The PDK used here is IHP SG13G2 with a modified .lib file: the timing, capacitance and power values were changed, while the .lef, .gds and wire RC files are unchanged. All results below are for the modified .lib, and differ from what the original PDK gives.

[src/rtl/tt_sweep_pkg.sv]
// Shared types and constants for the 7-input truth-table sweep controller.
// Holds the state encoding and the self-dual classifier used at sweep completion.
package tt_sweep_pkg;

    localparam int N_IN   = 7;
    localparam int N_VEC  = 128;
    localparam int ONES_W = 8;
    localparam int HALF   = 64;

    typedef enum logic [1:0] {
        IDLE  = 2'd0,
        SWEEP = 2'd1,
        DRAIN = 2'd2,
        DONE  = 2'd3
    } state_e;

    // f is self-dual when every complementary vector pair k / 127-k disagrees.
    function automatic logic is_selfdual(input logic [N_VEC-1:0] t);
        logic r;
        r = 1'b1;
        for (int k = 0; k < HALF; k++) begin
            r = r & (t[k] ^ t[N_VEC-1-k]);
        end
        return r;
    endfunction

endpackage

[src/rtl/tt_tag_pipe.sv]
// Delay line carrying {valid, vector index} alongside the external function latency.
// Zero depth degenerates to a wire; a flush kills everything in flight.
module tt_tag_pipe
    import tt_sweep_pkg::*;
#(
    parameter int FN_LAT = 0
) (
    input  logic            clk,
    input  logic            rst,
    input  logic            flush,
    input  logic            in_valid,
    input  logic [N_IN-1:0] in_tag,
    output logic            out_valid,
    output logic [N_IN-1:0] out_tag
);

    generate
        if (FN_LAT == 0) begin : g_pass
            logic unused_clk_rst;
            assign unused_clk_rst = clk ^ rst;
            assign out_valid      = in_valid & ~flush;
            assign out_tag        = in_tag;
        end else begin : g_shift
            logic [N_IN:0] stage_q [FN_LAT];
            logic [N_IN:0] stage_d [FN_LAT];

            // next value of each stage: shift by one, or clear on flush
            always_comb begin
                if (flush) begin
                    stage_d[0] = {(N_IN+1){1'b0}};
                end else begin
                    stage_d[0] = {in_valid, in_tag};
                end
                for (int i = 1; i < FN_LAT; i++) begin
                    if (flush) begin
                        stage_d[i] = {(N_IN+1){1'b0}};
                    end else begin
                        stage_d[i] = stage_q[i-1];
                    end
                end
            end

            // stage registers
            always_ff @(posedge clk or posedge rst) begin
                if (rst) begin
                    for (int i = 0; i < FN_LAT; i++) begin
                        stage_q[i] <= {(N_IN+1){1'b0}};
                    end
                end else begin
                    stage_q <= stage_d;
                end
            end

            assign {out_valid, out_tag} = stage_q[FN_LAT-1];
        end
    endgenerate

endmodule

[src/rtl/tt_sweep_ctrl.sv]
// Drives an external 7-input function through all 128 vectors, captures its truth
// table and classifies it (weight, constant, balanced, self-dual) on completion.
module tt_sweep_ctrl
    import tt_sweep_pkg::*;
#(
    parameter int FN_LAT = 0
) (
    input  logic              clk,
    input  logic              rst,
    input  logic              start,
    input  logic              abort,
    output logic [N_IN-1:0]   x,
    input  logic              f_in,
    output logic              busy,
    output logic              done,
    output logic              tt_valid,
    output logic [N_VEC-1:0]  tt,
    output logic [ONES_W-1:0] ones,
    output logic              const0,
    output logic              const1,
    output logic              balanced,
    output logic              selfdual
);

    state_e              state_q, state_d;
    logic [N_IN-1:0]     x_q, x_d;
    logic                busy_q, busy_d;
    logic                done_q, done_d;
    logic                tt_valid_q, tt_valid_d;
    logic [N_VEC-1:0]    tt_q, tt_d;
    logic [ONES_W-1:0]   ones_q, ones_d;
    logic                const0_q, const0_d;
    logic                const1_q, const1_d;
    logic                balanced_q, balanced_d;
    logic                selfdual_q, selfdual_d;

    logic                in_sweep_s;
    logic                flush_s;
    logic                cap_valid_s;
    logic [N_IN-1:0]     cap_tag_s;

    assign in_sweep_s = (state_q == SWEEP);
    assign flush_s    = abort & ((state_q == SWEEP) | (state_q == DRAIN));

    tt_tag_pipe #(
        .FN_LAT (FN_LAT)
    ) u_pipe (
        .clk       (clk),
        .rst       (rst),
        .flush     (flush_s),
        .in_valid  (in_sweep_s),
        .in_tag    (x_q),
        .out_valid (cap_valid_s),
        .out_tag   (cap_tag_s)
    );

    // next-state, capture and classification logic
    always_comb begin
        state_d    = state_q;
        x_d        = x_q;
        tt_valid_d = tt_valid_q;
        tt_d       = tt_q;
        ones_d     = ones_q;
        const0_d   = const0_q;
        const1_d   = const1_q;
        balanced_d = balanced_q;
        selfdual_d = selfdual_q;

        if (cap_valid_s && !flush_s) begin
            tt_d[cap_tag_s] = f_in;
            ones_d          = ones_q + {{(ONES_W-1){1'b0}}, f_in};
        end else begin
            tt_d = tt_q;
        end

        case (state_q)
            IDLE: begin
                x_d = {N_IN{1'b0}};
                if (start) begin
                    state_d    = SWEEP;
                    tt_d       = {N_VEC{1'b0}};
                    ones_d     = {ONES_W{1'b0}};
                    tt_valid_d = 1'b0;
                    const0_d   = 1'b0;
                    const1_d   = 1'b0;
                    balanced_d = 1'b0;
                    selfdual_d = 1'b0;
                end else begin
                    state_d = IDLE;
                end
            end
            SWEEP: begin
                if (flush_s) begin
                    state_d = IDLE;
                    x_d     = {N_IN{1'b0}};
                end else if (x_q == N_IN'(N_VEC-1)) begin
                    state_d = (FN_LAT == 0) ? DONE : DRAIN;
                end else begin
                    x_d = x_q + 7'd1;
                end
            end
            DRAIN: begin
                if (flush_s) begin
                    state_d = IDLE;
                    x_d     = {N_IN{1'b0}};
                end else if (cap_valid_s && (cap_tag_s == N_IN'(N_VEC-1))) begin
                    state_d = DONE;
                end else begin
                    state_d = DRAIN;
                end
            end
            DONE: begin
                state_d = IDLE;
                x_d     = {N_IN{1'b0}};
            end
            default: begin
                state_d = IDLE;
                x_d     = {N_IN{1'b0}};
            end
        endcase

        // flags see the table including the final capture made on the same edge
        if ((state_d == DONE) && (state_q != DONE)) begin
            tt_valid_d = 1'b1;
            const0_d   = (tt_d == {N_VEC{1'b0}});
            const1_d   = &tt_d;
            balanced_d = (ones_d == ONES_W'(HALF));
            selfdual_d = is_selfdual(tt_d);
        end else begin
            tt_valid_d = tt_valid_d;
        end

        busy_d = (state_d == SWEEP) | (state_d == DRAIN);
        done_d = (state_d == DONE);
    end

    // state and output registers
    always_ff @(posedge clk or posedge rst) begin
        if (rst) begin
            state_q    <= IDLE;
            x_q        <= {N_IN{1'b0}};
            busy_q     <= 1'b0;
            done_q     <= 1'b0;
            tt_valid_q <= 1'b0;
            tt_q       <= {N_VEC{1'b0}};
            ones_q     <= {ONES_W{1'b0}};
            const0_q   <= 1'b0;
            const1_q   <= 1'b0;
            balanced_q <= 1'b0;
            selfdual_q <= 1'b0;
        end else begin
            state_q    <= state_d;
            x_q        <= x_d;
            busy_q     <= busy_d;
            done_q     <= done_d;
            tt_valid_q <= tt_valid_d;
            tt_q       <= tt_d;
            ones_q     <= ones_d;
            const0_q   <= const0_d;
            const1_q   <= const1_d;
            balanced_q <= balanced_d;
            selfdual_q <= selfdual_d;
        end
    end

    assign x        = x_q;
    assign busy     = busy_q;
    assign done     = done_q;
    assign tt_valid = tt_valid_q;
    assign tt       = tt_q;
    assign ones     = ones_q;
    assign const0   = const0_q;
    assign const1   = const1_q;
    assign balanced = balanced_q;
    assign selfdual = selfdual_q;

endmodule

[config.mk]
export PLATFORM = ihp-sg13g2
export DESIGN_NAME = tt_sweep_ctrl
export DESIGN_NICKNAME = d
export VERILOG_FILES = /design/src/rtl/tt_sweep_pkg.sv /design/src/rtl/tt_tag_pipe.sv /design/src/rtl/tt_sweep_ctrl.sv
export SDC_FILE = /design/constraint.sdc
export NUM_CORES = 1
export LEC_CHECK = 0
export ABC_AREA = 1
export BUFFER_PORTS_ARGS = -buffer_cell sg13g2_buf_2
export CORE_MARGIN = 20
export CORE_UTILIZATION = 60
export CTS_CLUSTER_DIAMETER = 60
export CTS_CLUSTER_SIZE = 6
export DETAILED_ROUTE_END_ITERATION = 16
export GPL_TIMING_DRIVEN = 0
export LIB_FILES = /design/modified/sg13g2_stdcell_typ_1p20V_25C.lib
export PLACE_DENSITY_LB_ADDON = 0.3
export RECOVER_POWER = 50
export SYNTH_ARGS = -nofsm -noshare
export SYNTH_HDL_FRONTEND = slang
export SYNTH_SLANG_ARGS = --single-unit
[constraint.sdc]
create_clock -name clk -period 4.8 [get_ports clk]
set_input_delay 0.48 -clock clk [delete_from_list [all_inputs] [get_ports clk]]
set_output_delay 0.48 -clock clk [all_outputs]
set_load 0.01 [all_outputs]
[ihp-sg13g2_excerpts/config.mk]
# Some lines of ihp-sg13g2/config.mk
# A value set with ?= is a default, which the design's own settings replace.
export DONT_USE_CELLS += \
sg13g2_lgcp_1 \
sg13g2_sighold \
sg13g2_slgcp_1 \
sg13g2_dfrbp_2
export CORE_MARGIN ?= 17.5
export PLACE_DENSITY ?= 0.65
export MIN_ROUTING_LAYER    ?= Metal2
export MAX_ROUTING_LAYER    ?= Metal5
[ihp-sg13g2_excerpts/tech.lef]
# Some lines of ihp-sg13g2/lef/sg13g2_tech.lef
LAYER Metal2
  TYPE ROUTING ;
  DIRECTION VERTICAL ;
  PITCH 0.48 ;
  WIDTH 0.20 ;
END Metal2
LAYER Metal3
  TYPE ROUTING ;
  DIRECTION HORIZONTAL ;
  PITCH 0.42 ;
  WIDTH 0.20 ;
END Metal3
LAYER Metal4
  TYPE ROUTING ;
  DIRECTION VERTICAL ;
  PITCH 0.48 ;
  WIDTH 0.20 ;
END Metal4
LAYER Metal5
  TYPE ROUTING ;
  DIRECTION HORIZONTAL ;
  PITCH 0.42 ;
  WIDTH 0.20 ;
END Metal5
# Some lines of ihp-sg13g2/lef/sg13g2_stdcell.lef
SITE CoreSite
  CLASS CORE ;
  SIZE 0.48 BY 3.78 ;
END CoreSite
[ihp-sg13g2_excerpts/setRC.tcl]
# Some lines of ihp-sg13g2/setRC.tcl
# Resistance in kohm and capacitance in pF, per um of wire. Final timing uses extracted values instead.
set_layer_rc -layer Metal2 -resistance 2.53519E-03 -capacitance 1.69121E-04
set_layer_rc -layer Metal3 -resistance 1.54329E-03 -capacitance 1.82832E-04
set_layer_rc -layer Metal4 -resistance 6.31424E-04 -capacitance 1.66454E-04
set_layer_rc -layer Metal5 -resistance 6.84051E-04 -capacitance 8.57431E-05
set_wire_rc -signal -resistance 2.07259E-03 -capacitance 1.73072E-04
set_wire_rc -clock -resistance 2.48603E-03 -capacitance 1.44812E-04
[ihp-sg13g2_excerpts/modified/cells.lib]
/* modified .lib (not the original values) */
/* Excerpt of the modified library that the flow read. Cells: for some kinds of gate, the type with
   the most total area after synthesis of the first run. It also covers part of the worst setup path
   after layout of the first run. Some of that path's arcs have their delay table, with only the
   index points near the path's slews and loads. The other tables are samples, cut to their first
   index points. Other cells, attributes and tables are omitted. */
/* /design/modified/sg13g2_stdcell_typ_1p20V_25C.lib (modified) */
library (sg13g2_stdcell_typ_1p20V_25C) {
  delay_model : table_lookup;
  capacitive_load_unit (1,pf);
  leakage_power_unit : "1pW";
  time_unit : "1ns";
  voltage_unit : "1V";
  nom_voltage : 1.2;
  power_lut_template (POWER_7x7ds1) {
    variable_1 : input_transition_time;
    variable_2 : total_output_net_capacitance;
  }
  lu_table_template (TIMING_DELAY_7x7ds1) {
    variable_1 : input_net_transition;
    variable_2 : total_output_net_capacitance;
  }
  power_lut_template (passive_POWER_7x1ds1) {
    variable_1 : input_transition_time;
  }
  cell (sg13g2_a21oi_1) {
    area : 9.072;
    cell_leakage_power : 149.965;
    pin (Y) {
      direction : "output";
      function : "!((A1*A2)+B1)";
      timing () {
        related_pin : "A1";
        timing_sense : negative_unate;
        timing_type : combinational;
        cell_rise (TIMING_DELAY_7x7ds1) {
          index_1 ("0.0186, 0.0966, 0.174");
          index_2 ("0.001, 0.0234");
          values ( \
            "0.0675507, 0.257332", \
            "0.104613, 0.304073", \
            "0.124901, 0.343371" \
          );
        }
      }
    }
    pin (A1) {
      direction : "input";
      capacitance : 0.00274267;
      rise_capacitance : 0.00271719;
      fall_capacitance : 0.00276815;
    }
    pin (A2) {
      direction : "input";
      capacitance : 0.00277504;
      rise_capacitance : 0.0028172;
      fall_capacitance : 0.00273288;
    }
    pin (B1) {
      direction : "input";
      capacitance : 0.00261924;
      rise_capacitance : 0.00268341;
      fall_capacitance : 0.00255509;
    }
  }
  cell (sg13g2_and2_1) {
    area : 9.072;
    cell_leakage_power : 177.517;
    pin (X) {
      direction : "output";
      function : "(A*B)";
      timing () {
        related_pin : "A";
        timing_sense : positive_unate;
        timing_type : combinational;
        cell_rise (TIMING_DELAY_7x7ds1) {
          index_1 ("0.0186, 0.0966, 0.174");
          index_2 ("0.001, 0.0234, 0.039");
          values ( \
            "0.0967943, 0.19722, 0.261026", \
            "0.143791, 0.245638, 0.309333", \
            "0.174632, 0.277685, 0.34171" \
          );
        }
      }
    }
    pin (A) {
      direction : "input";
      capacitance : 0.00231373;
      rise_capacitance : 0.00231538;
      fall_capacitance : 0.00231207;
    }
    pin (B) {
      direction : "input";
      capacitance : 0.00230787;
      rise_capacitance : 0.00235644;
      fall_capacitance : 0.00225929;
    }
  }
  cell (sg13g2_buf_1) {
    area : 7.2576;
    pin (X) {
      direction : "output";
      function : "A";
      timing () {
        related_pin : "A";
        timing_sense : positive_unate;
        timing_type : combinational;
        cell_rise (TIMING_DELAY_7x7ds1) {
          index_1 ("0.0186, 0.0966, 0.174");
          index_2 ("0.0234, 0.039, 0.0648, 0.108");
          values ( \
            "0.103784, 0.143002, 0.207737, 0.315872", \
            "0.134305, 0.173588, 0.238221, 0.346522", \
            "0.153701, 0.192909, 0.257651, 0.365807" \
          );
        }
      }
    }
    pin (A) {
      direction : "input";
      capacitance : 0.00224076;
      rise_capacitance : 0.0022698;
      fall_capacitance : 0.00221171;
    }
  }
  cell (sg13g2_buf_2) {
    area : 9.072;
    cell_leakage_power : 285.026;
    pin (X) {
      direction : "output";
      function : "A";
      timing () {
        related_pin : "A";
        timing_sense : positive_unate;
        timing_type : combinational;
        cell_rise (TIMING_DELAY_7x7ds1) {
          index_1 ("0.0186, 0.0966");
          index_2 ("0.001, 0.0468");
          values ( \
            "0.0504615, 0.113582", \
            "0.0841576, 0.148251" \
          );
        }
      }
    }
    pin (A) {
      direction : "input";
      capacitance : 0.00259307;
      rise_capacitance : 0.00263637;
      fall_capacitance : 0.00254976;
    }
  }
  cell (sg13g2_dfrbpq_1) {
    area : 48.9888;
    cell_leakage_power : 893.403;
    pin (Q) {
      direction : "output";
      function : "IQ";
      timing () {
        related_pin : "CLK";
        timing_sense : non_unate;
        timing_type : rising_edge;
        cell_rise (TIMING_DELAY_7x7ds1) {
          index_1 ("0.0186, 0.0966");
          index_2 ("0.001, 0.0234");
          values ( \
            "0.229779, 0.325687", \
            "0.285008, 0.381762" \
          );
        }
      }
    }
    pin (CLK) {
      direction : "input";
      capacitance : 0.00324053;
      rise_capacitance : 0.00347414;
      fall_capacitance : 0.00296797;
      internal_power () {
        rise_power (passive_POWER_7x1ds1) {
          index_1 ("0.0186, 0.0966, 0.174");
          values ( \
            "0.00905838, 0.00874161, 0.00876326" \
          );
        }
      }
    }
    pin (D) {
      direction : "input";
      capacitance : 0.00166096;
      rise_capacitance : 0.00164915;
      fall_capacitance : 0.00167277;
    }
    pin (RESET_B) {
      direction : "input";
      capacitance : 0.00595139;
      rise_capacitance : 0.00596301;
      fall_capacitance : 0.0059417;
    }
    ff (IQ,IQN) {
      clear : "RESET_B'";
      clocked_on : "CLK";
      next_state : "D";
    }
  }
  cell (sg13g2_inv_1) {
    area : 5.4432;
    cell_leakage_power : 139.237;
    pin (Y) {
      direction : "output";
      function : "!(A)";
      timing () {
        related_pin : "A";
        timing_sense : negative_unate;
        timing_type : combinational;
        cell_rise (TIMING_DELAY_7x7ds1) {
          index_1 ("0.0186, 0.0966");
          index_2 ("0.001, 0.0234, 0.039");
          values ( \
            "0.0164518, 0.0679175, 0.10251", \
            "0.0318667, 0.101903, 0.137874" \
          );
        }
      }
      internal_power () {
        related_pin : "A";
        rise_power (POWER_7x7ds1) {
          index_1 ("0.0186, 0.0966");
          index_2 ("0.001, 0.0234, 0.039");
          values ( \
            "0.00107804, 0.0013863, 0.00138206", \
            "0.00107772, 0.0012147, 0.00126913" \
          );
        }
      }
    }
    pin (A) {
      direction : "input";
      capacitance : 0.0026954;
      rise_capacitance : 0.00274405;
      fall_capacitance : 0.00264677;
    }
  }
  cell (sg13g2_nand2_1) {
    area : 7.2576;
    cell_leakage_power : 112.931;
    pin (Y) {
      direction : "output";
      function : "!(A*B)";
      internal_power () {
        related_pin : "B";
        rise_power (POWER_7x7ds1) {
          index_1 ("0.0186, 0.0966");
          index_2 ("0.001, 0.0234");
          values ( \
            "0.00120843, 0.00129983", \
            "0.00111393, 0.0012155" \
          );
        }
      }
    }
    pin (A) {
      direction : "input";
      capacitance : 0.0026262;
      rise_capacitance : 0.00266415;
      fall_capacitance : 0.00258824;
    }
    pin (B) {
      direction : "input";
      capacitance : 0.00271009;
      rise_capacitance : 0.00281739;
      fall_capacitance : 0.00260278;
    }
  }
  cell (sg13g2_nand2b_1) {
    area : 9.072;
    pin (Y) {
      direction : "output";
      function : "!(!A_N*B)";
      timing () {
        related_pin : "A_N";
        timing_sense : positive_unate;
        timing_type : combinational;
        cell_fall (TIMING_DELAY_7x7ds1) {
          index_1 ("0.0966, 0.174, 0.3294");
          index_2 ("0.001, 0.0234");
          values ( \
            "0.106241, 0.214465", \
            "0.128621, 0.237178", \
            "0.159769, 0.269552" \
          );
        }
      }
    }
    pin (A_N) {
      direction : "input";
      capacitance : 0.00204038;
      rise_capacitance : 0.00206761;
      fall_capacitance : 0.00201316;
    }
    pin (B) {
      direction : "input";
      capacitance : 0.00275309;
      rise_capacitance : 0.00286078;
      fall_capacitance : 0.00264541;
    }
  }
  cell (sg13g2_nand3_1) {
    area : 9.072;
    pin (Y) {
      direction : "output";
      function : "!(A*B*C)";
      timing () {
        related_pin : "C";
        timing_sense : negative_unate;
        timing_type : combinational;
        cell_fall (TIMING_DELAY_7x7ds1) {
          index_1 ("0.0966, 0.174, 0.3294");
          index_2 ("0.001, 0.0234");
          values ( \
            "0.09284, 0.250615", \
            "0.111876, 0.280205", \
            "0.138039, 0.33088" \
          );
        }
      }
    }
    pin (A) {
      direction : "input";
      capacitance : 0.00262059;
      rise_capacitance : 0.00265332;
      fall_capacitance : 0.00258786;
    }
    pin (B) {
      direction : "input";
      capacitance : 0.00273864;
      rise_capacitance : 0.00283457;
      fall_capacitance : 0.0026427;
    }
    pin (C) {
      direction : "input";
      capacitance : 0.00271104;
      rise_capacitance : 0.00282123;
      fall_capacitance : 0.00260086;
    }
  }
  cell (sg13g2_nor2_1) {
    area : 7.2576;
    cell_leakage_power : 144.287;
    pin (Y) {
      direction : "output";
      function : "!(A+B)";
    }
    pin (A) {
      direction : "input";
      capacitance : 0.00331434;
      rise_capacitance : 0.00328328;
      fall_capacitance : 0.00334541;
    }
    pin (B) {
      direction : "input";
      capacitance : 0.00318178;
      rise_capacitance : 0.00326212;
      fall_capacitance : 0.00310142;
    }
  }
  cell (sg13g2_nor3_1) {
    area : 9.072;
    pin (Y) {
      direction : "output";
      function : "!(A+B+C)";
      timing () {
        related_pin : "B";
        timing_sense : negative_unate;
        timing_type : combinational;
        cell_rise (TIMING_DELAY_7x7ds1) {
          index_1 ("0.0186, 0.0966, 0.174");
          index_2 ("0.001, 0.0234");
          values ( \
            "0.084168, 0.318795", \
            "0.11385, 0.352695", \
            "0.132659, 0.383657" \
          );
        }
      }
    }
    pin (A) {
      direction : "input";
      capacitance : 0.00328197;
      rise_capacitance : 0.00323744;
      fall_capacitance : 0.00332648;
    }
    pin (B) {
      direction : "input";
      capacitance : 0.00329426;
      rise_capacitance : 0.00328379;
      fall_capacitance : 0.00330475;
    }
    pin (C) {
      direction : "input";
      capacitance : 0.00315965;
      rise_capacitance : 0.00324404;
      fall_capacitance : 0.00307526;
    }
  }
  cell (sg13g2_o21ai_1) {
    area : 9.072;
    cell_leakage_power : 274.809;
    pin (Y) {
      direction : "output";
      function : "!((A1+A2)*B1)";
      timing () {
        related_pin : "A1";
        timing_sense : negative_unate;
        timing_type : combinational;
        cell_rise (TIMING_DELAY_7x7ds1) {
          index_1 ("0.0186, 0.0966");
          index_2 ("0.001, 0.0234");
          values ( \
            "0.0728572, 0.243753", \
            "0.10393, 0.279075" \
          );
        }
      }
    }
    pin (A1) {
      direction : "input";
      capacitance : 0.00370871;
      rise_capacitance : 0.0038106;
      fall_capacitance : 0.00360681;
    }
    pin (A2) {
      direction : "input";
      capacitance : 0.00367466;
      rise_capacitance : 0.00388029;
      fall_capacitance : 0.00346903;
    }
    pin (B1) {
      direction : "input";
      capacitance : 0.00353059;
      rise_capacitance : 0.00362958;
      fall_capacitance : 0.0034316;
    }
  }
  cell (sg13g2_xnor2_1) {
    area : 14.5152;
    cell_leakage_power : 514.185;
    pin (Y) {
      direction : "output";
      function : "!(A^B)";
      timing () {
        related_pin : "A";
        timing_sense : non_unate;
        timing_type : combinational;
        cell_rise (TIMING_DELAY_7x7ds1) {
          index_1 ("0.0186, 0.0966, 0.174");
          index_2 ("0.001, 0.0234, 0.039");
          values ( \
            "0.0565719, 0.193872, 0.287401", \
            "0.0852153, 0.227326, 0.321234", \
            "0.103009, 0.256222, 0.350941" \
          );
        }
      }
    }
    pin (A) {
      direction : "input";
      capacitance : 0.00770185;
      rise_capacitance : 0.00774732;
      fall_capacitance : 0.00765638;
    }
    pin (B) {
      direction : "input";
      capacitance : 0.00697098;
      rise_capacitance : 0.00700017;
      fall_capacitance : 0.0069418;
    }
  }
}
The following results are with the modified .lib, not the original.
# Word-level counts from Yosys, hierarchy flattened
# Index checks and enable logic that the tools add are counted.
word_totals:
  reg_bits: 152
  output_inout_bits: 150
  elab_cells: 197
classes:
  add_sub_neg: 2
  order_cmp: 2
  n_eq_ne: 11
  mux: 26
  bitwise_logic: 132
  n_reduce_logical: 13
ops:
  columns: ["op", "count"]
  rows:
  - ["2-to-1 mux 128 bit", 3]
  - ["bitwise mux 128 bit", 1]
  - ["zero test 128 bit", 1]
  - ["AND reduction 128 bit", 1]
  - ["AND 1 bit", 65]
  - ["bitwise XOR 1 bit", 64]
  - ["2-to-1 mux 8 bit", 3]
  - ["2-to-1 mux 7 bit", 3]
  - ["one-hot mux 7 bit (3 select lines)", 1]
  - ["2-to-1 mux 1 bit", 10]
  - ["adder 8 x 1 -> 8 bit", 1]
  - ["== test 2 bit (second input constant)", 4]
  - ["== test 8 x 7 -> 1 bit (second input constant)", 1]
  - ["less-than comparator 7 x 8 -> 1 bit (second input constant)", 1]
  - ["one-hot mux 2 bit (4 select lines)", 1]
  - ["adder 7 x 1 -> 7 bit (second input constant)", 1]
  - ["demux 1 bit (select 7 bit)", 1]
  - ["== test 7 bit (second input constant)", 1]
  - ["greater-or-equal comparator 7 x 1 -> 1 bit (second input constant)", 1]
  - ["2-to-1 mux 2 bit", 3]
  - ["== test 2 x 1 -> 1 bit (second input constant)", 2]
  - ["logical AND 1 bit", 4]
  - ["inequality test 2 bit (second input constant)", 2]
  - ["AND reduction 2 bit", 2]
  - ["other kinds (7)", 9]

# Logic depth before layout (Yosys ltp)
# Gate-level depths: netlist of the first run.
logic_depth:
  depth_word: 74
  ltp_mapped: 21
  mapped_depth_nobuf: 20

# Modules after synthesis
# From an unflattened synthesis of the first run, not the netlist that was laid out.
hier_totals:
  hier_cells: 1438
  area_unflattened_um2: 17830.0
modules_own_cells:
  columns: ["module", "n_inst", "cells_each", "area_each_um2", "seq_area_each_um2"]
  rows:
  - ["tt_sweep_ctrl", 1, 1429, 17761.1, 7446.3]
  - ["tt_tag_pipe", 1, 9, 68.9, 0.0]

# Least setup slack after synthesis of the first run
# Ideal clock, no wire load.
synth_timing:
  path_kind: "input to register"
  startpoint: "in abort"
  endpoint: "reg selfdual_q, in the netlist selfdual"
  setup_time_ns: 0.173
  t_arrival_ns: 1.801
  t_required_ns: 4.627
  path_slack_ns: 2.826
  stages: 17
  path_buffers: 1
  cell_sequence: "inv_4 nand2_2 nor2_2 nand3_1 nor2_2 buf_8 nand3_1 nand2_2 nand2b_1 nand2_1 nor2_1 nand2_2 nor2_2 nand2_2 nor2_2 nand2_2 nand2_2"
synth_between:
  elab_chain_len: 72
  word_cells_on_any_way: 146
synth_rtl:
  columns: ["item", "line", "text"]
  rows:
  - ["start: declaration", "tt_sweep_ctrl.sv:11", "input logic abort,"]
  - ["AND 1 bit *", "tt_sweep_ctrl.sv:43", "assign flush_s = abort & ((state_q == SWEEP) | (state_q == DRAIN));"]
  - ["NOT 1 bit", "tt_tag_pipe.sv:21", "assign out_valid = in_valid & ~flush;"]
  - ["AND 1 bit", "tt_tag_pipe.sv:21", null]
  - ["logical AND 1 bit", "tt_sweep_ctrl.sv:69", "if (cap_valid_s && !flush_s) begin"]
  - ["2-to-1 mux 128 bit", "tt_sweep_ctrl.sv:69", null]
  - ["2-to-1 mux 128 bit", "tt_sweep_ctrl.sv:79", "if (start) begin"]
  - ["2-to-1 mux 128 bit", "tt_sweep_ctrl.sv:76", "case (state_q)"]
  - ["bitwise XOR 1 bit", "tt_sweep_pkg.sv:22", "r = r & (t[k] ^ t[N_VEC-1-k]);"]
  - ["AND 1 bit (63 in series)", "tt_sweep_pkg.sv:22", null]
  - ["2-to-1 mux 1 bit", "tt_sweep_ctrl.sv:123", "if ((state_d == DONE) && (state_q != DONE)) begin"]
  - ["end signal: assignment", "tt_sweep_ctrl.sv:162", "selfdual_q <= selfdual_d;"]
  - ["end: declaration", "tt_sweep_ctrl.sv:35", "logic selfdual_q, selfdual_d;"]
# Mark *: on every way between the ends. The rest lies on a longest branch, timed or not.
# A chain may end at the register's enable or synchronous reset.

# Final worst setup path of the first run
layout_timing:
  startpoint: "reg x_q[2], in the netlist x[2]"
  endpoint: "reg const0_q, in the netlist const0"
layout_between:
  elab_chain_len: 10
  word_cells_on_any_way: 23
layout_rtl:
  columns: ["item", "line", "text"]
  rows:
  - ["start: declaration", "tt_sweep_ctrl.sv:26", "logic [N_IN-1:0] x_q, x_d;"]
  - ["start signal: assignment", "tt_sweep_ctrl.sv:141", "x_q <= {N_IN{1'b0}};"]
  - ["less-than comparator 7 x 8 -> 1 bit (implied by the code) / greater-or-equal comparator 7 x 1 -> 1 bit (equally long branches)", "tt_sweep_ctrl.sv:70", "tt_d[cap_tag_s] = f_in;"]
  - ["logical AND 1 bit (implied by the code)", "tt_sweep_ctrl.sv:70", null]
  - ["2-to-1 mux 1 bit (implied by the code)", "tt_sweep_ctrl.sv:70", null]
  - ["demux 1 bit (select 7 bit) *", "tt_sweep_ctrl.sv:70", null]
  - ["bitwise mux 128 bit *", "tt_sweep_ctrl.sv:70", null]
  - ["2-to-1 mux 128 bit *", "tt_sweep_ctrl.sv:69", null]
  - ["2-to-1 mux 128 bit", "tt_sweep_ctrl.sv:79", null]
  - ["2-to-1 mux 128 bit *", "tt_sweep_ctrl.sv:76", null]
  - ["named net tt_d[124]", "tt_sweep_ctrl.sv:30", "logic [N_VEC-1:0] tt_q, tt_d;"]
  - ["zero test 128 bit *", "tt_sweep_ctrl.sv:125", "const0_d = (tt_d == {N_VEC{1'b0}});"]
  - ["2-to-1 mux 1 bit *", "tt_sweep_ctrl.sv:123", null]
  - ["end signal: assignment", "tt_sweep_ctrl.sv:159", "const0_q <= const0_d;"]
  - ["end: declaration", "tt_sweep_ctrl.sv:32", "logic const0_q, const0_d;"]
# The timed path passes the listed nets; every way through them passes the cells marked *.

# Use of the excerpt's cells after synthesis of the first run
synth_cell_usage:
  columns: ["cell_type", "count", "area_um2"]
  rows:
  - ["dfrbpq_1", 152, 7446.3]
  - ["nand2_1", 493, 3578.0]
  - ["nand3_1", 218, 1977.7]
  - ["inv_1", 216, 1175.7]
  - ["nor2_1", 73, 529.8]
  - ["nand2b_1", 57, 517.1]
  - ["buf_2", 46, 417.3]
  - ["o21ai_1", 38, 344.7]
  - ["buf_1", 39, 283.0]
  - ["nor3_1", 22, 199.6]
  - ["a21oi_1", 7, 63.5]
  - ["xnor2_1", 2, 29.0]
  - ["and2_1", 1, 9.1]
  - ["types not in the excerpt (16)", 252, 2930.2]
  - ["total", 1616, 19501.1]

# Cell delays on the worst setup path of the routed design of the first run
# With extracted wires. A load is pins plus wire; the timer also models wire resistance, so a delay can differ from the table's value at that load.
layout_path_start:
  path_kind: "register to register"
  launch_clock_arrival_ns: 0.3294
layout_arcs:
  columns: ["cell_type", "pins", "edges", "wire_delay_in_ns", "input_transition_ns", "fanout", "output_load_pF", "cell_delay_ns"]
  rows:
  - ["dfrbpq_1", "CLK -> Q", "rise -> rise", 0.0000, 0.0225, 2, 0.0078, 0.2616]
  - ["buf_2", "A -> X", "rise -> rise", 0.0001, 0.0613, 2, 0.0164, 0.0903]
  - ["buf_1", "A -> X", "rise -> rise", 0.0002, 0.0404, 8, 0.0374, 0.1470]
  - ["nand3_1", "C -> Y", "rise -> fall", 0.0008, 0.1419, 1, 0.0033, 0.1211]
  - ["inv_1", "A -> Y", "fall -> rise", 0.0000, 0.0726, 4, 0.0282, 0.1020]
  - ["buf_4", "A -> X", "rise -> rise", 0.0005, 0.0986, 3, 0.0199, 0.1160]
  - ["buf_1", "A -> X", "rise -> rise", 0.0001, 0.0350, 8, 0.0745, 0.2373]
  - ["buf_4", "A -> X", "rise -> rise", 0.0014, 0.2759, 3, 0.0296, 0.1765]
  - ["buf_1", "A -> X", "rise -> rise", 0.0006, 0.0493, 8, 0.0699, 0.2319]
  - ["nand3_1", "C -> Y", "rise -> fall", 0.0008, 0.2591, 2, 0.0125, 0.2196]
  - ["nand2b_1", "A_N -> Y", "fall -> fall", 0.0002, 0.1709, 1, 0.0047, 0.1457]
  - ["nand3_1", "A -> Y", "fall -> rise", 0.0000, 0.0742, 2, 0.0149, 0.1013]
  - ["inv_1", "A -> Y", "rise -> fall", 0.0002, 0.0918, 3, 0.0186, 0.0788]
  - ["nor3_1", "B -> Y", "fall -> rise", 0.0002, 0.0631, 1, 0.0036, 0.1281]
  - ["nand2b_1", "B -> Y", "rise -> fall", 0.0000, 0.1094, 1, 0.0086, 0.1124]
  - ["nor2_1", "A -> Y", "fall -> rise", 0.0001, 0.0774, 1, 0.0157, 0.1760]
  - ["nand2_1", "A -> Y", "rise -> fall", 0.0003, 0.1722, 1, 0.0038, 0.0921]
  - ["nor2_1", "B -> Y", "fall -> rise", 0.0000, 0.0666, 1, 0.0192, 0.1925]
  - ["nand2_1", "A -> Y", "rise -> fall", 0.0006, 0.2113, 1, 0.0070, 0.1217]
  - ["nand2_1", "A -> Y", "fall -> rise", 0.0001, 0.0905, 1, 0.0030, 0.0555]
layout_capture:
  t_arrival_ns: 3.2431
  t_required_ns: 4.9550
  path_slack_ns: 1.7119

The following results are with the modified .lib, not the original.
==> results by group, run 1 <==
CTS
  – CTS tree: built
  – Skew-Pair Late Insertion Delay: 0.33 ns
  – Post-cts sizing count: 0
  – Total CTS buffers: 49
  – Worst-path clk slew: 0.02 ns
  – Total setup buffers inserted after CTS: 0
  – Clock buffer depth: 3
  – Clk sinks: 152
  – Htree depth: 5
  – Cts hold-fix bufs: 0
  – Clock Root Buffer: buf_8

Power
  – Clock power frac: 44.9%
  – Switching power: 653.2 uW
  – Peak supply drop: 3.626 mV
  – Internal Power: 2302 uW
  – Comb power frac: 7.1%
  – Sw frac: 22.09%
  – Pwr/cell area: 127.4 mW/mm^2
  – Leak pwr: 1.115 uW
  – Flop pwr share: 48.0%

Layout
  – Fill cells: 1556
  – Area occupied by multi-input gates: 0.009636 mm^2
  – Area Growth Syn to Fin: 18.97%
  – Final nets: 1953
  – Antenna cells: 0
  – Core Util, Final: 74.13%
  – Fraction of layout cells with a size suffix above 1: 12.38%
  – Most common cell after layout, fill and taps aside: nand2_1
  – Most frequent cells in the layout: 493 x nand2_1, 298 x buf_1, 218 x nand3_1, 216 x inv_1, 152 x dfrbpq_1
  – Register Area: 0.007446 mm^2

Worst setup path
  – Crit path DAT: 3.24 ns
  – Required time of the critical path: 4.95 ns
  – FF-to-FF End: const0
  – Critical Path Fanout Max: 8
  – Worst setup path category: flop to flop
  – R2R setup slack: 1.71 ns
  – Register-to-Register Path Depth: 19
  – Critical Path Start Type: flop
  – CP endpoint kind: flop
  – Worst reg2reg startpoint: x[2]

Synth
  – Synth warn: 1
  – Synth area leaders: dfrbpq_1 38%, nand2_1 18%, nand3_1 10%
  – Distinct cells, synth: 29
  – Post-synthesis cell area: 0.01950 mm^2
  – Post-synth top area share: 38.18%
  – Sequential fraction of the synthesis area: 38.18%
  – Mux cell area share after synthesis: 0%
  – Cells after synthesis: 1616
  – Main combinational cell family by area after synthesis: simple AND/OR/NAND/NOR gates
  – Simple-gate share of the synthesized area: 47.05%
  – Yosys top cell by area: dfrbpq_1
  – Primary FF master, synth: dfrbpq_1
  – Mapped Nets: 1621
  – Post-synthesis register bit count: 152
  – XOR/XNOR Fraction of Synth Area: 0.1489%
  – Mapped Avg Cell Area: 12.07 um^2
  – Post-synthesis compound-gate area fraction: 2.214%

Routing
  – DRT Wirelength: 70.06 mm
  – Antenna Nets Post-Route: 0
  – Drt via density: 7.034
  – Residual DRC: 0
  – Iter 0 DRT Violations: 1789
  – Routed wire length per instance: 35.85 um
  – Drt pass-1 iters: 5
  – Vias post-DR: 13.74k

Floorplanning
  – Width of the die: 220.3 um
  – Tap Cells: 0
  – Die area: 0.04852 mm^2
  – Die H: 220.3 um
  – # IOs: 155
  – Site Rows: 46
  – Core area: 0.03130 mm^2
  – Starting density of the core: 62.31%

Placement
  – HPWL Detailed: 56.13 mm
  – Routability cong.: 0.6868
  – DP Worst Slack: 1.720 ns
  – IO Port Bufs: 153

Timing
  – Period minus WS final: 3.088 ns
  – Relative slew margins: 84.66%
  – Final Cycle Share: 64.34%
  – Hold_ws: 0.4063 ns
  – Worst Skew: 0.007128 ns
  – Final Hold Vio Count: 0
  – Max-fanout violation count: 1
  – Worst-Margin Slew: 0.3847 ns
  – RSZ-0062 raised after global routing: no
  – Min setup slack post-route: 1.712 ns
  – FMAX: 323.8 MHz
  – Setup TNS: 0 ns
  – # setup viols final: 0
  – Max Slew Vio Count: 0

Hold path
  – Worst Hold End: const1
  – Hold crit path type: flop to flop
  – Min-delay src: const1
  – Hold path depth: 2

Global route
  – GRT Util Overall: 18.80%
  – Total congestion overflow: 0
  – Pin count of the biggest net entering global routing: 17
  – Initial antenna violation count: 0
  – Number of global-route vias before repair: 12.88k
  – First-pass GRT wire length: 99.12 mm

Status
  – Violations in the final reports: fanout limit
  – Status: complete, but fails checks

Flow run
  – Max Cap Viol: 0
==> cell families after synthesis <==
logic type | after synthesis
flip-flops | 152
AO/OA/AOI/OAI | 47
buffers and inverters | 336
XOR/XNOR | 2
AND/OR/NAND/NOR | 1079
==> cell type report <==
cell class | count | area share [%]
Buffer | 107 | 4.919
Clock buffer | 57 | 6.984
Inverter | 229 | 5.506
Multi-Input combinational cell | 1128 | 41.53
Sequential cell | 152 | 32.10
Timing Repair Buffer | 281 | 8.962
==> Yosys cell counts, types with 2 or more instances <==
master	count
nor2_2	27
nand2b_1	57
nand3b_1	3
buf_1	39
nor3_1	22
nand2b_2	3
o21ai_1	38
nand2_1	493
xnor2_1	2
nor2b_2	2
nor2b_1	10
nor3_2	4
buf_8	10
inv_4	2
nand3_1	218
inv_1	216
nand2_2	46
nand4_1	119
inv_2	11
a21oi_1	7
dfrbpq_1	152
nor2_1	73
buf_2	46
buf_4	11
==> sequential cells by signal, summed over array words and instances, names as in the netlist <==
name and cells:
tt 128, state_q 2, balanced 1, ones 8, busy 1, selfdual 1
x 7, done 1, tt_valid 1, const0 1, const1 1
==> critical path, cell delays in order, from the launching register on <==
cell      delay [ns]
dfrbpq_1        0.26
buf_2           0.09
buf_1           0.15
nand3_1         0.12
inv_1           0.10
buf_4           0.12
buf_1           0.24
buf_4           0.18
buf_1           0.23
nand3_1         0.22
nand2b_1        0.15
nand3_1         0.10
inv_1           0.08
nor3_1          0.13
nand2b_1        0.11
nor2_1          0.18
nand2_1         0.09
nor2_1          0.19
nand2_1         0.12
nand2_1         0.06
==> worst max path at each step <==
| stage | from | to | slack [ns] |
|---|---|---|---|
| finish | x[2] | const0 | 1.71 |
| global route | x[2] | const1 | 1.57 |
| CTS | x[2] | const1 | 1.83 |
| detailed placement | abort | const0 | 1.72 |
| global placement | rst | tt[11] | 0.56 |
| floorplan | rst | balanced | 1.39 |
==> routing by layer <==
layer	share of wire, %	vias to the layer above	wire length (um)	GRT usage (%)
Metal2	35	5901	24540	40.22
Metal4	20	344	14010	6.925
Metal1	-	5929	-	-
Metal3	40	1570	28340	28.83
Metal5	4.5	-	3171	1.107
==> power groups by stage <==
stage | logic (uW) | registers (uW) | clock network (uW)
finish | 209 | 1420 | 1330
global route | 213 | 1420 | 1380
CTS | 197 | 1420 | 1320
detailed placement | 195 | 1430 | 0
global placement | 169 | 1440 | 0
floorplan | 91.9 | 1440 | 0
==> per-stage QoR <==
| stage | total power (uW) | area, um^2 | instances |
|---|---|---|---|
| global route | 3013 | 23200 | 1954 |
| detailed placement | 1627 | 21820 | 1897 |
| global placement | 1611 | 20890 | 1769 |
| CTS | 2935 | 23440 | 1954 |
| floorplan | 1532 | 19500 | 1616 |
| finish | 2957 | 23200 | 1954 |
Power figures use the tool's default switching activity.
==> inputs of run 2 (changes only) <==
Settings changed: CORE_UTILIZATION 60 to 54.
Clock period 4.8 ns to 2.8 ns, I/O delays scaled along.
The following results are with the modified .lib, not the original.
==> run 2 against run 1 <==
Net effect: the run still ends with fanout limit unresolved; sequential cell count did not move; first-iteration DRC count fell by 1.1%; die area rose by 9.1%; clock power rose by 72%; final cell count rose by 1.0%; register-to-register slack got worse by 1.7 ns; sequential share of layout area fell by 0.51 points; core utilization fell by 7.0 points; power rose by 72%; worst hold slack got worse by 0.17 ns; critical path depth did not move; largest cell class unchanged.
==> results by group, run 2 (synthesis gave the netlist of run 1 again) <==
Timing
  – Final Cycle Share: 99.18%
  – FMAX: 360.1 MHz
  – Hold_ws: 0.2329 ns
  – Final Hold Vio Count: 0
  – # setup viols final: 0
  – Setup TNS: 0 ns
  – Period minus WS final: 2.777 ns
  – Max Slew Vio Count: 0
  – Max-fanout violation count: 1
  – RSZ-0062 raised after global routing: yes
  – Worst-Margin Slew: 0.3490 ns
  – Relative slew margins: 86.08%
  – Worst Skew: 0.02956 ns

Global route
  – Total congestion overflow: 0
  – Initial antenna violation count: 0
  – Number of global-route vias before repair: 12.53k
  – GRT Util Overall: 17.39%
  – Pin count of the biggest net entering global routing: 17
  – First-pass GRT wire length: 98.61 mm

Floorplanning
  – Core area: 0.03512 mm^2
  – Die H: 230.0 um
  – Die area: 0.05292 mm^2
  – Starting density of the core: 55.53%
  – Site Rows: 49
  – Tap Cells: 0
  – Width of the die: 230.0 um
  – # IOs: 155

Status
  – Violations in the final reports: fanout limit
  – Status: complete, but fails checks

Routing
  – Drt via density: 6.912
  – DRT Wirelength: 71.16 mm
  – Residual DRC: 0
  – Vias post-DR: 13.65k
  – DRT Metal2 WL: 24.75 mm
  – Iter 0 DRT Violations: 1769
  – Drt pass-1 iters: 5
  – Metal4 wire len: 13.87 mm
  – Antenna Nets Post-Route: 0
  – Routed wire length per instance: 36.05 um
  – Metal3 WL: 29.92 mm

Power
  – Flop pwr share: 47.8%
  – Clock power frac: 44.9%
  – PnR Total Power: 5092 uW
  – Peak supply drop: 30.34 mV
  – Sw frac: 22.33%
  – Switching power: 1137 uW
  – Comb power frac: 7.3%
  – Pwr/cell area: 215.9 mW/mm^2
  – Leak pwr: 1.514 uW
  – Internal Power: 3953 uW

CTS
  – Worst-path clk slew: 0.03 ns
  – CTS tree: built
  – Cts hold-fix bufs: 0
  – Clock buffer depth: 3
  – Clock Root Buffer: buf_8
  – Skew-Pair Late Insertion Delay: 0.35 ns
  – Clk sinks: 152
  – Total CTS buffers: 49
  – Htree depth: 5

Worst setup path
  – Worst Path Buf+Inv: 7
  – Critical-path top delay cell: dfrbpq_1
  – Crit path DAT: 2.93 ns
  – Critical path's largest stage delay: 0.26 ns
  – Critical path, cell by cell: buf_4 > nand2_1 > inv_2 > buf_1 > buf_2 > buf_1 > buf_2 > buf_1 > nand4_1 > nand2_1 > nand2b_1 > nand2_1 > nor2_1 > nand2_1 > nor2_2 > nand2_1 > nor2_2 > nand2_2 > nand2_2
  – Required time of the critical path: 2.95 ns
  – Critical Path Most Common Cell: nand2_1
  – Critical Path Start Type: flop
  – CP endpoint kind: flop
  – Top delay family on crit path: simple AND/OR/NAND/NOR gates
  – Critical Path Fanout Max: 8
  – Worst setup path category: flop to flop

Placement
  – Routability cong.: 0.6417
  – Placed Instances: 1896
  – HPWL Detailed: 57.28 mm
  – IO Port Bufs: 153

Flow run
  – Max Cap Viol: 0

Layout
  – Final cell count without fillers: 1974
  – Fraction of layout cells with a size suffix above 1: 17.33%
  – Final nets: 1973
  – Antenna cells: 0
  – Max reg flops: 128
  – Most common cell after layout, fill and taps aside: nand2_1
  – Most frequent cells in the layout: 491 x nand2_1, 233 x buf_1, 218 x nand3_1, 212 x inv_1, 151 x dfrbpq_1
  – Area Growth Syn to Fin: 20.93%
  – Core Util, Final: 67.16%

Hold path
  – Hold crit path type: input pin to flop
run 2: changes by cell type in the layout (fill, tap and decap cells not counted), moves of 2 or more:
cell and delta:
inv_1 -4, nor3_2 +3, nor3_1 -3, nor2_2 +4, inv_2 +4, nor2_1 -4, buf_2 +80, nand2_1 -2
buf_4 +5, nand2_2 +2, buf_1 -65
run 2: worst min-delay path, delay by kind of cell:
family	cells	cell delay, ns
AO/OA/AOI/OAI	1	0.07
buffers and inverters	2	0.09
AND/OR/NAND/NOR	1	0.06
run 2: cell type report:
| cell class | count | area (um^2) |
|---|---|---|
| fill | 1855 | 11530 |
| multi-input combinational | 1128 | 9683 |
| sequential | 152 | 7448 |
| timing repair buffer | 301 | 2406 |
| clock buffer | 57 | 1620 |
| inverter | 229 | 1285 |
| buffer | 107 | 1141 |
run 2: power by group through the flow:
stage                     combinational [uW]  clock [uW]  sequential (uW)
after global placement                   295           0             2460
after CTS                                346        2280             2430
after detailed placement                 342           0             2450
after floorplan                          157           0             2460
after global routing                     377        2390             2430
final                                    370        2290             2430
run 2: what timing repair did:
| item | in CTS | in global routing |
|---|---|---|
| hold endpoints to repair | 0 | 0 |
| setup buffers | 1 | 20 |
| pin swaps | 6 | 25 |
| setup endpoints to repair | 3 | 4 |
| resized for setup | 10 | 49 |
| gates cloned | 0 | 0 |
run 2: worst paths after layout:
path | startpoint | endpoint | slack, ns | cells after the start
worst max-delay path | x[5] | selfdual | 0.02 | 19
worst min-delay path | abort | busy | 0.23 | 4
worst max register to register | x[5] | selfdual | 0.02 | 19
worst min register to register | balanced | balanced | 0.41 | 2
max in group asynchronous | rst | ones[1] | 1.58 | 6
min in group asynchronous | rst | tt[115] | 0.50 | 3
run 2: per-layer routing:
metal,track usage (%),part of all wire [%]
Metal3,27.87,42
Metal5,0.9769,3.7
Metal2,36.11,35
Metal4,5.946,19
run 2: per-stage QoR:
step	setup WS [ns]	cell area, um^2
floorplan	0.8695	19500
global placement	0.1591	20890
detailed placement	-0.1879	21810
CTS	-0.02422	23460
global route	-0.05409	23580
finish	0.02287	23580
==> inputs of run 3 (changes only) <==
Settings changed: CORE_ASPECT_RATIO set to 1.25.
The following results are with the modified .lib, not the original.
==> run 3 against run 2 <==
Net effect: power grew 0.41%; maximum frequency grew 0.35%; sequential share of layout area is essentially flat; the run still ends with fanout limit unresolved; highest routed layer unchanged; design area shrank 0.13%; first-iteration DRC count grew 13%; largest power group unchanged; worst hold slack lost 0.025 ns.
==> results by group, run 3 (synthesis gave the netlist of run 1 again) <==
Status
  – Status: complete, but fails checks
  – Violations in the final reports: fanout limit

CTS
  – Total CTS buffers: 49
  – Clk sinks: 152
  – Htree depth: 5
  – Worst-path clk slew: 0.02 ns
  – Clock Root Buffer: buf_8
  – Cts hold-fix bufs: 0
  – CTS tree: built
  – Skew-Pair Late Insertion Delay: 0.34 ns
  – Clock buffer depth: 3

Routing
  – Metal3 WL: 28.79 mm
  – DRT Wirelength: 73.31 mm
  – Metal4 wire len: 16.14 mm
  – Max Used Layer: Metal5
  – Drt pass-1 iters: 5
  – Residual DRC: 0
  – DRT Metal2 WL: 26.18 mm
  – Antenna Nets Post-Route: 0
  – Vias post-DR: 13.73k
  – Iter 0 DRT Violations: 2003
  – Routed wire length per instance: 37.20 um
  – Drt via density: 6.965

Timing
  – Final Cycle Share: 98.84%
  – Period minus WS final: 2.768 ns
  – Final Hold Vio Count: 0
  – Worst Skew: 0.01057 ns
  – Max Slew Vio Count: 0
  – Max-fanout violation count: 1
  – # setup viols final: 0
  – Hold_ws: 0.2077 ns
  – Relative slew margins: 85.95%
  – Min setup slack post-route: 0.03248 ns
  – FMAX: 361.3 MHz
  – Worst-Margin Slew: 0.3524 ns

Floorplanning
  – # IOs: 155
  – Width of the die: 210.0 um
  – Die H: 252.5 um
  – Tap Cells: 0
  – Site Rows: 55
  – Core area: 0.03523 mm^2
  – Die area: 0.05301 mm^2
  – Starting density of the core: 55.36%

Power
  – Peak supply drop: 17.60 mV
  – Leak pwr: 1.540 uW
  – Clock power frac: 45.0%
  – PnR Total Power: 5113 uW
  – Pwr/cell area: 217.1 mW/mm^2
  – Comb power frac: 7.4%
  – Flop pwr share: 47.6%
  – Sw frac: 22.67%
  – Internal Power: 3952 uW
  – Switching power: 1159 uW

Placement
  – DP Worst Slack: -0.1994 ns
  – Routability cong.: 0.6371
  – HPWL Detailed: 58.56 mm
  – IO Port Bufs: 153

Layout
  – Area Growth Syn to Fin: 20.78%
  – Antenna cells: 0
  – Register Area: 0.007448 mm^2
  – Max reg flops: 128
  – Fraction of layout cells with a size suffix above 1: 17.00%
  – Fill cells: 1872
  – Most common cell after layout, fill and taps aside: nand2_1
  – Area occupied by multi-input gates: 0.009680 mm^2
  – Final nets: 1970
  – Most frequent cells in the layout: 491 x nand2_1, 237 x buf_1, 218 x nand3_1, 212 x inv_1, 151 x dfrbpq_1

Worst setup path
  – Crit path DAT: 2.91 ns
  – Required time of the critical path: 2.94 ns
  – CP endpoint kind: flop
  – Critical Path Fanout Max: 8
  – Worst setup path category: flop to flop
  – Critical Path Start Type: flop
  – R2R setup slack: 0.03 ns

Global route
  – GRT Util Overall: 17.90%
  – Number of global-route vias before repair: 12.79k
  – Initial antenna violation count: 0
  – Pin count of the biggest net entering global routing: 17
  – First-pass GRT wire length: 102.3 mm
  – Total congestion overflow: 0

Flow run
  – Max Cap Viol: 0

Hold path
  – Hold crit path type: input pin to flop
[run 3: power by group through the flow]
stage	clock (uW)	sequential [uW]	combinational [uW]
after detailed placement	0	2450	345
after floorplan	0	2460	157
after CTS	2280	2430	348
after global placement	0	2460	293
after global routing	2380	2430	382
final	2300	2430	377
[run 3: final cells by class]
type / instances / area share [%]
Multi-Input combinational cell: 1128 / 41.10
Sequential cell: 152 / 31.62
Timing Repair Buffer: 298 / 10.10
Clock buffer: 57 / 6.879
Inverter: 229 / 5.454
Buffer: 107 / 4.846
[run 3: worst paths after layout]
path	endpoint	startpoint	depth (start not counted)
setup / recovery	const0	x[4]	21
hold / removal	busy	abort	4
setup reg to reg	const0	x[4]	21
hold reg to reg	balanced	balanced	2
max in group asynchronous	x[6]	rst	5
min in group asynchronous	tt[91]	rst	3
[run 3: metrics by stage]
stage	util, %	TNS, ns	cell area, um^2	cells
after floorplan	-	0	19500	1616
after global placement	59.30	0	20890	1769
after detailed placement	61.90	-0.4766	21810	1895
after CTS	66.71	0	23500	1957
after global routing	66.86	-0.01806	23550	1971
final	66.86	0	23550	1971
[run 3: critical path, cell delays in order, from the launching register on]
cell and delay, ns:
dfrbpq_1 0.25, buf_2 0.11, inv_1 0.04, buf_2 0.07, buf_1 0.24, nand3_1 0.17
buf_2 0.12, inv_2 0.08, buf_8 0.09, buf_1 0.18, nand3_1 0.20, nand2_1 0.07
nand2_1 0.08, nand2_1 0.07, nand2_1 0.09, nor2_1 0.16, nand2_1 0.10, nor2_1 0.09
nand2_1 0.07, nor2_1 0.14, nand2_1 0.09, nand2_1 0.06
[run 3: timing repair]
action,CTS,global route
setup buffers,5,14
setup endpoints to repair,3,4
resized for setup,12,40
pin swaps,6,12
[run 3: layer usage]
| metal | global-route usage [%] | vias up |
|---|---|---|
| Metal1 | - | 5952 |
| Metal2 | 38.29 | 5984 |
| Metal3 | 25.79 | 1525 |
| Metal4 | 8.891 | 267 |
| Metal5 | 0.8706 | - |
